==> config.mk <==
export PLATFORM = ihp-sg13g2
export DESIGN_NAME = tiny_imem_arbiter
export DESIGN_NICKNAME = d
export VERILOG_FILES = /design/src/rtl/tiny_imem_arbiter_pkg.sv /design/src/rtl/tiny_imem_ram.sv /design/src/rtl/tiny_imem_arbiter.sv
export SDC_FILE = /design/constraint.sdc
export NUM_CORES = 1
export LEC_CHECK = 0
export BUFFER_PORTS_ARGS = -buffer_cell sg13g2_buf_2
export CORE_ASPECT_RATIO = 0.7
export CORE_MARGIN = 24
export CORE_UTILIZATION = 55
export DETAILED_ROUTE_END_ITERATION = 7
export PLACE_DENSITY_LB_ADDON = 0.2
export SETUP_SLACK_MARGIN = 0.02
export SYNTH_ARGS = -nofsm -noshare
export SYNTH_HDL_FRONTEND = slang
export SYNTH_SLANG_ARGS = --single-unit
==> constraint.sdc <==
create_clock -name clk -period 1.4 [get_ports clk]
set_input_delay 0.28 -clock clk [delete_from_list [all_inputs] [get_ports clk]]
set_output_delay 0.28 -clock clk [all_outputs]
set_load 0.005 [all_outputs]
==> src/rtl/tiny_imem_arbiter_pkg.sv <==
`default_nettype none
// ============================================================================
// Module   : tiny_imem_arbiter_pkg
// Brief    : Shared FSM encodings and write-counter constants for the
//            instruction-memory arbiter.
// Revision : 1.0 - initial release
// ============================================================================
package tiny_imem_arbiter_pkg;

    localparam int unsigned c_STATE_W = 1;
    localparam logic [c_STATE_W-1:0] c_ST_IDLE = 1'b0;
    localparam logic [c_STATE_W-1:0] c_ST_RESP = 1'b1;

    localparam int unsigned c_WR_CNT_W = 5;
    localparam logic [c_WR_CNT_W-1:0] c_WR_CNT_MAX = 5'd31;

    // Increment that sticks at the maximum instead of wrapping.
    function automatic logic [c_WR_CNT_W-1:0] sat_inc(input logic [c_WR_CNT_W-1:0] value);
        logic [c_WR_CNT_W-1:0] result;
        result = value;
        if (value != c_WR_CNT_MAX) begin
            result = value + {{(c_WR_CNT_W-1){1'b0}}, 1'b1};
        end
        return result;
    endfunction

endpackage
`default_nettype wire

==> src/rtl/tiny_imem_ram.sv <==
`default_nettype none
// ============================================================================
// Module   : tiny_imem_ram
// Brief    : 2**ADDR_W x DATA_W instruction RAM, one write port and one
//            combinational read port; optional even-parity bit per word
//            enabled by macro IMEM_PARITY_EN. Contents are not reset.
// Revision : 1.0 - initial release
// ============================================================================
module tiny_imem_ram #(
    parameter int ADDR_W = 4,
    parameter int DATA_W = 8
) (
    input  logic              clk,
    input  logic              i_wr_en,
    input  logic [ADDR_W-1:0] i_wr_addr,
    input  logic [DATA_W-1:0] i_wr_data,
    input  logic [ADDR_W-1:0] i_rd_addr,
`ifdef IMEM_PARITY_EN
    output logic              o_rd_perr,
`endif
    output logic [DATA_W-1:0] o_rd_data
);

    localparam int c_DEPTH = 2 ** ADDR_W;

`ifdef IMEM_PARITY_EN
    // Parity bit lives in the MSB of each stored word.
    logic [DATA_W:0] r_mem [c_DEPTH];
    logic [DATA_W:0] w_rd_word;

    always_ff @(posedge clk) begin
        if (i_wr_en) begin
            r_mem[i_wr_addr] <= {^i_wr_data, i_wr_data};
        end
    end

    assign w_rd_word = r_mem[i_rd_addr];
    assign o_rd_data = w_rd_word[DATA_W-1:0];
    // Even parity across data plus parity bit reduces to 0 on a clean word.
    assign o_rd_perr = ^w_rd_word;
`else
    logic [DATA_W-1:0] r_mem [c_DEPTH];

    always_ff @(posedge clk) begin
        if (i_wr_en) begin
            r_mem[i_wr_addr] <= i_wr_data;
        end
    end

    assign o_rd_data = r_mem[i_rd_addr];
`endif

endmodule
`default_nettype wire

==> src/rtl/tiny_imem_arbiter.sv <==
`default_nettype none
// ============================================================================
// Module   : tiny_imem_arbiter
// Brief    : Round-robin arbiter sharing an instruction RAM between a host
//            loader (writes) and a CPU fetch port (reads), with host lock.
//            Optional parity checking enabled by macro IMEM_PARITY_EN.
// Revision : 1.0 - initial release
// ============================================================================
module tiny_imem_arbiter
    import tiny_imem_arbiter_pkg::*;
#(
    parameter int ADDR_W = 4,
    parameter int DATA_W = 8
) (
    input  logic              clk,
    input  logic              rst_n,
    input  logic              ld_valid,
    input  logic [ADDR_W-1:0] ld_addr,
    input  logic [DATA_W-1:0] ld_data,
    output logic              ld_ready,
    input  logic              cpu_req,
    input  logic [ADDR_W-1:0] cpu_addr,
    output logic              cpu_gnt,
    output logic              cpu_rvalid,
    output logic [DATA_W-1:0] cpu_rdata,
    input  logic              lock,
    output logic [4:0]        wr_count,
    output logic              cpu_perr
);

    logic [c_STATE_W-1:0]  r_state;
    logic [c_STATE_W-1:0]  w_state_nxt;
    logic                  r_rr_last;
    logic                  r_rvalid;
    logic [DATA_W-1:0]     r_rdata;
    logic [c_WR_CNT_W-1:0] r_wr_count;
    logic                  w_cpu_elig;
    logic [DATA_W-1:0]     w_ram_rdata;

    assign w_cpu_elig = cpu_req & ~lock;

    always_ff @(posedge clk or negedge rst_n) begin
        if (!rst_n) begin
            r_state <= c_ST_IDLE;
        end else begin
            r_state <= w_state_nxt;
        end
    end

    always_comb begin
        w_state_nxt = r_state;
        case (r_state)
            c_ST_IDLE: if (cpu_gnt) w_state_nxt = c_ST_RESP;
            c_ST_RESP: w_state_nxt = c_ST_IDLE;
            default:   w_state_nxt = c_ST_IDLE;
        endcase
    end

    // Loader wins unless the CPU is also eligible and the loader was served last.
    always_comb begin
        ld_ready = 1'b0;
        cpu_gnt  = 1'b0;
        if (r_state == c_ST_IDLE) begin
            if (ld_valid && (!w_cpu_elig || r_rr_last)) begin
                ld_ready = 1'b1;
            end else if (w_cpu_elig) begin
                cpu_gnt = 1'b1;
            end
        end
    end

    always_ff @(posedge clk or negedge rst_n) begin
        if (!rst_n) begin
            r_rr_last  <= 1'b1;
            r_rvalid   <= 1'b0;
            r_rdata    <= '0;
            r_wr_count <= '0;
        end else begin
            r_rvalid <= cpu_gnt;
            if (cpu_gnt) begin
                r_rdata   <= w_ram_rdata;
                r_rr_last <= 1'b1;
            end else if (ld_ready) begin
                r_rr_last  <= 1'b0;
                r_wr_count <= sat_inc(r_wr_count);
            end
        end
    end

    assign cpu_rvalid = r_rvalid;
    assign cpu_rdata  = r_rdata;
    assign wr_count   = r_wr_count;

`ifdef IMEM_PARITY_EN
    logic w_ram_perr;
    logic r_perr;

    always_ff @(posedge clk or negedge rst_n) begin
        if (!rst_n) begin
            r_perr <= 1'b0;
        end else begin
            r_perr <= cpu_gnt & w_ram_perr;
        end
    end

    assign cpu_perr = r_perr;

    tiny_imem_ram #(
        .ADDR_W (ADDR_W),
        .DATA_W (DATA_W)
    ) u_ram (
        .clk       (clk),
        .i_wr_en   (ld_ready),
        .i_wr_addr (ld_addr),
        .i_wr_data (ld_data),
        .i_rd_addr (cpu_addr),
        .o_rd_perr (w_ram_perr),
        .o_rd_data (w_ram_rdata)
    );
`else
    assign cpu_perr = 1'b0;

    tiny_imem_ram #(
        .ADDR_W (ADDR_W),
        .DATA_W (DATA_W)
    ) u_ram (
        .clk       (clk),
        .i_wr_en   (ld_ready),
        .i_wr_addr (ld_addr),
        .i_wr_data (ld_data),
        .i_rd_addr (cpu_addr),
        .o_rd_data (w_ram_rdata)
    );
`endif

endmodule
`default_nettype wire

==> results_dict.tcl <==
set metrics [dict create \
    status "finished with violations" \
    failed_checks "max-fanout violations" \
    p_int_mw 11.4 \
    avgRoutedWirePerCell_um 32.2 \
    holdWs_ns 0.109 \
    critPathSlowestCell "nor4_2" \
    grt_pass1_vias 4394 \
    route.metal4.wl_um 102 \
    synth_area_leaders "dfrbpq_1, mux2_1, mux4_1" \
    die_w_um 227 \
    postCtsSetupBuffers 0 \
    post-route-period-util 0.938 \
    ant_nets 0 \
    cellLeakagePower_nw 525 \
    multi_input_area_um2 4600 \
    clk_pin_slew_ns 0.02 \
    drt_iter0_drc 151 \
    wl_metal2_um 11700 \
    cts_sinks 143 \
    switchingPower_mw 2.39 \
    relSlewSlack 0.904 \
    port-buffer-count 36 \
    drv_slew 0 \
    p_clk_frac 0.354 \
    area_growth_pct 23.4 \
    finalSetupViolCount 0 \
    path_cells "nand2b_2, nand2b_2, buf_2, nor4_2, buf_1, mux2_1" \
    final.fill_count 891 \
    cp_slowest_stage_delay_ns 0.23 \
    die_area_um2 39500 \
    swShare 0.173 \
    cts_made_buffers 49 \
    synth_cells 424 \
    cp.required_ns 1.64 \
    placed_area_um2 13700 \
    ys_seq_area_frac 0.565 \
    post-place-ws_ns -0.0489 \
    initial_utilization 0.572 \
    crit_type "flop to flop" \
    nets 680 \
    worst-path-max-fanout 8 \
    routed_via_density 5.85 \
    skew_ns 0.00413 \
    cts-root-buf "buf_8" \
    comb_power_share 0.107 \
    power.total_mw 13.8 \
    worst_slack_ns 0.0862 \
    grt_max_degree 17 \
    wl_metal3_um 9850 \
    ff_latch_area_um2 7010 \
    worst_pin_slew_ns 0.241 \
    track_usage 0.0746 \
    htree_levels 5 \
    arrival_ns 1.56 \
    max_freq_ghz 0.761 \
    synth_area_um2 12400 \
    synth_top_area_cell "dfrbpq_1" \
    rows 32 \
    avgSynthCellArea_um2 29.2 \
    seqPwrFrac 0.539 \
    drv_fanout 1 \
    antenna_found_initial 0 \
    die_y_um 174 \
    diodes 0 \
    peakVddDrop_v 0.0127 \
    layout.cells.most_common "dfrbpq_1" \
    power.density_nw_per_um2 904 \
    start_kind "flop" \
    drc 0 \
    postCtsResizedCells 0 \
    yosysWarnings 1 \
    placed_cells 608 \
    synth_top_area_frac 0.565 \
    hpwl_um 16000 \
    clkLatencyLatePin_ns 0.37 \
    endpoint_kind "flop" \
    critical_path_buf_inv_count 2 \
    hold_viol_final 0 \
    crit_family "simple AND/OR/NAND/NOR gates" \
    mostFrequentLayoutCells "dfrbpq_1, mux2_1, tiehi" \
    post-route-cell-area_um2 15300 \
    tap_cells 0 \
    grt_pass1_wl_um 33000 \
    stdcell_count 672 \
    drv_cap 0 \
    synth_top_flop_cell "dfrbpq_1" \
    synthDistinctLibCells 30 \
    ys_ff_latch 143 \
    rsz0062_at_grt "no" \
    wl_um 21600 \
    io_pins 38 \
    via_count 3931 \
    period_needed_ns 1.31 \
    crit_top_cell "nand2b_2" \
    cts_hold_buf 0 \
    cts_tree "done" \
    gp_congestion 0.484 \
    core_area_um2 21700 \
    min_path_type "input pin to flop" \
    drtPass1Iterations 4 \
    drive_gt1_frac 0.202 \
    grt_overflow_total 0 \
    clk_path_buf_depth 3 \
]
==> worst reg2reg max path, stage by stage, from the launching register on <==
cell,delay [ns]
dfrbpq_1,0.20
nand2b_2,0.12
nand2b_2,0.12
buf_2,0.15
nor4_2,0.23
buf_1,0.18
mux2_1,0.19
==> path summary, 6_finish.rpt <==
kind / from / end / slack (ns) / cells past startpoint
min reg2reg: cpu_rdata[7] / cpu_rdata[7] / 0.31 / 2
max: cpu_rvalid / u_ram.r_mem[5][6] / 0.09 / 6
max in group asynchronous: rst_n / cpu_rdata[6] / 0.97 / 2
min: ld_valid / r_rr_last / 0.11 / 3
max reg2reg: cpu_rvalid / u_ram.r_mem[5][6] / 0.09 / 6
min in group asynchronous: rst_n / wr_count[2] / 0.12 / 1
==> cell type report <==
class,instances,share of cell area
flip-flops and latches,143,0.458
multi-input cells,223,0.301
clock buffers,49,0.0984
repair buffers,106,0.0730
tie cells,129,0.0612
clock inverters,15,0.00534
inverters,7,0.00344
==> logic make-up (layout without fill, tap and decap cells) <==
| group | after synthesis | in the layout | share of synthesized area |
|---|---|---|---|
| compound gates | 8 | 8 | 0.00630 |
| buf+inv | 56 | 177 | 0.0624 |
| flops | 143 | 143 | 0.565 |
| mux | 178 | 178 | 0.323 |
| other cells | 2 | 129 | 0.00117 |
| simple gates | 37 | 37 | 0.0413 |
==> routing by layer <==
metal | GRT usage | share of wire
Metal2 | 0.180 | 0.54
Metal5 | 0 | 0
Metal4 | 0 | 0.0047
Metal3 | 0.124 | 0.46
==> registers in the layout (all words and copies together), names as in the netlist <==
register	count
r_rr_last	1
cpu_rdata	8
u_ram.r_mem	128
cpu_rvalid	1
wr_count	5
==> cell usage after synthesis, drive strengths merged, types with 2 or more instances <==
| cell | number |
|---|---|
| dfrbpq | 143 |
| mux2 | 139 |
| buf | 49 |
| mux4 | 39 |
| nor3 | 9 |
| nor4 | 8 |
| inv | 7 |
| o21ai | 5 |
| nand2b | 4 |
| nand2 | 3 |
| nor2 | 3 |
| a21oi | 2 |
| nand3 | 2 |
| nand4 | 2 |
| nor2b | 2 |
==> power by group through the flow <==
stage / clock network (mW) / logic, mW / registers [mW]
final: 4.89 / 1.48 / 7.45
after global routing: 5.13 / 1.62 / 7.55
after CTS: 4.91 / 1.49 / 7.46
after detailed placement: 0 / 1.48 / 7.49
after global placement: 0 / 1.44 / 7.46
after floorplan: 0 / 1.15 / 7.32
==> metrics by stage <==
step           TNS, ns   util
2_1_floorplan        0      -
4_1_cts              0  0.705
3_3_place_gp    -0.843  0.632
3_5_place_dp    -0.349  0.632
5_1_grt              0  0.706
6_report             0  0.706
Note: power is estimated with default switching activity, not from simulation.
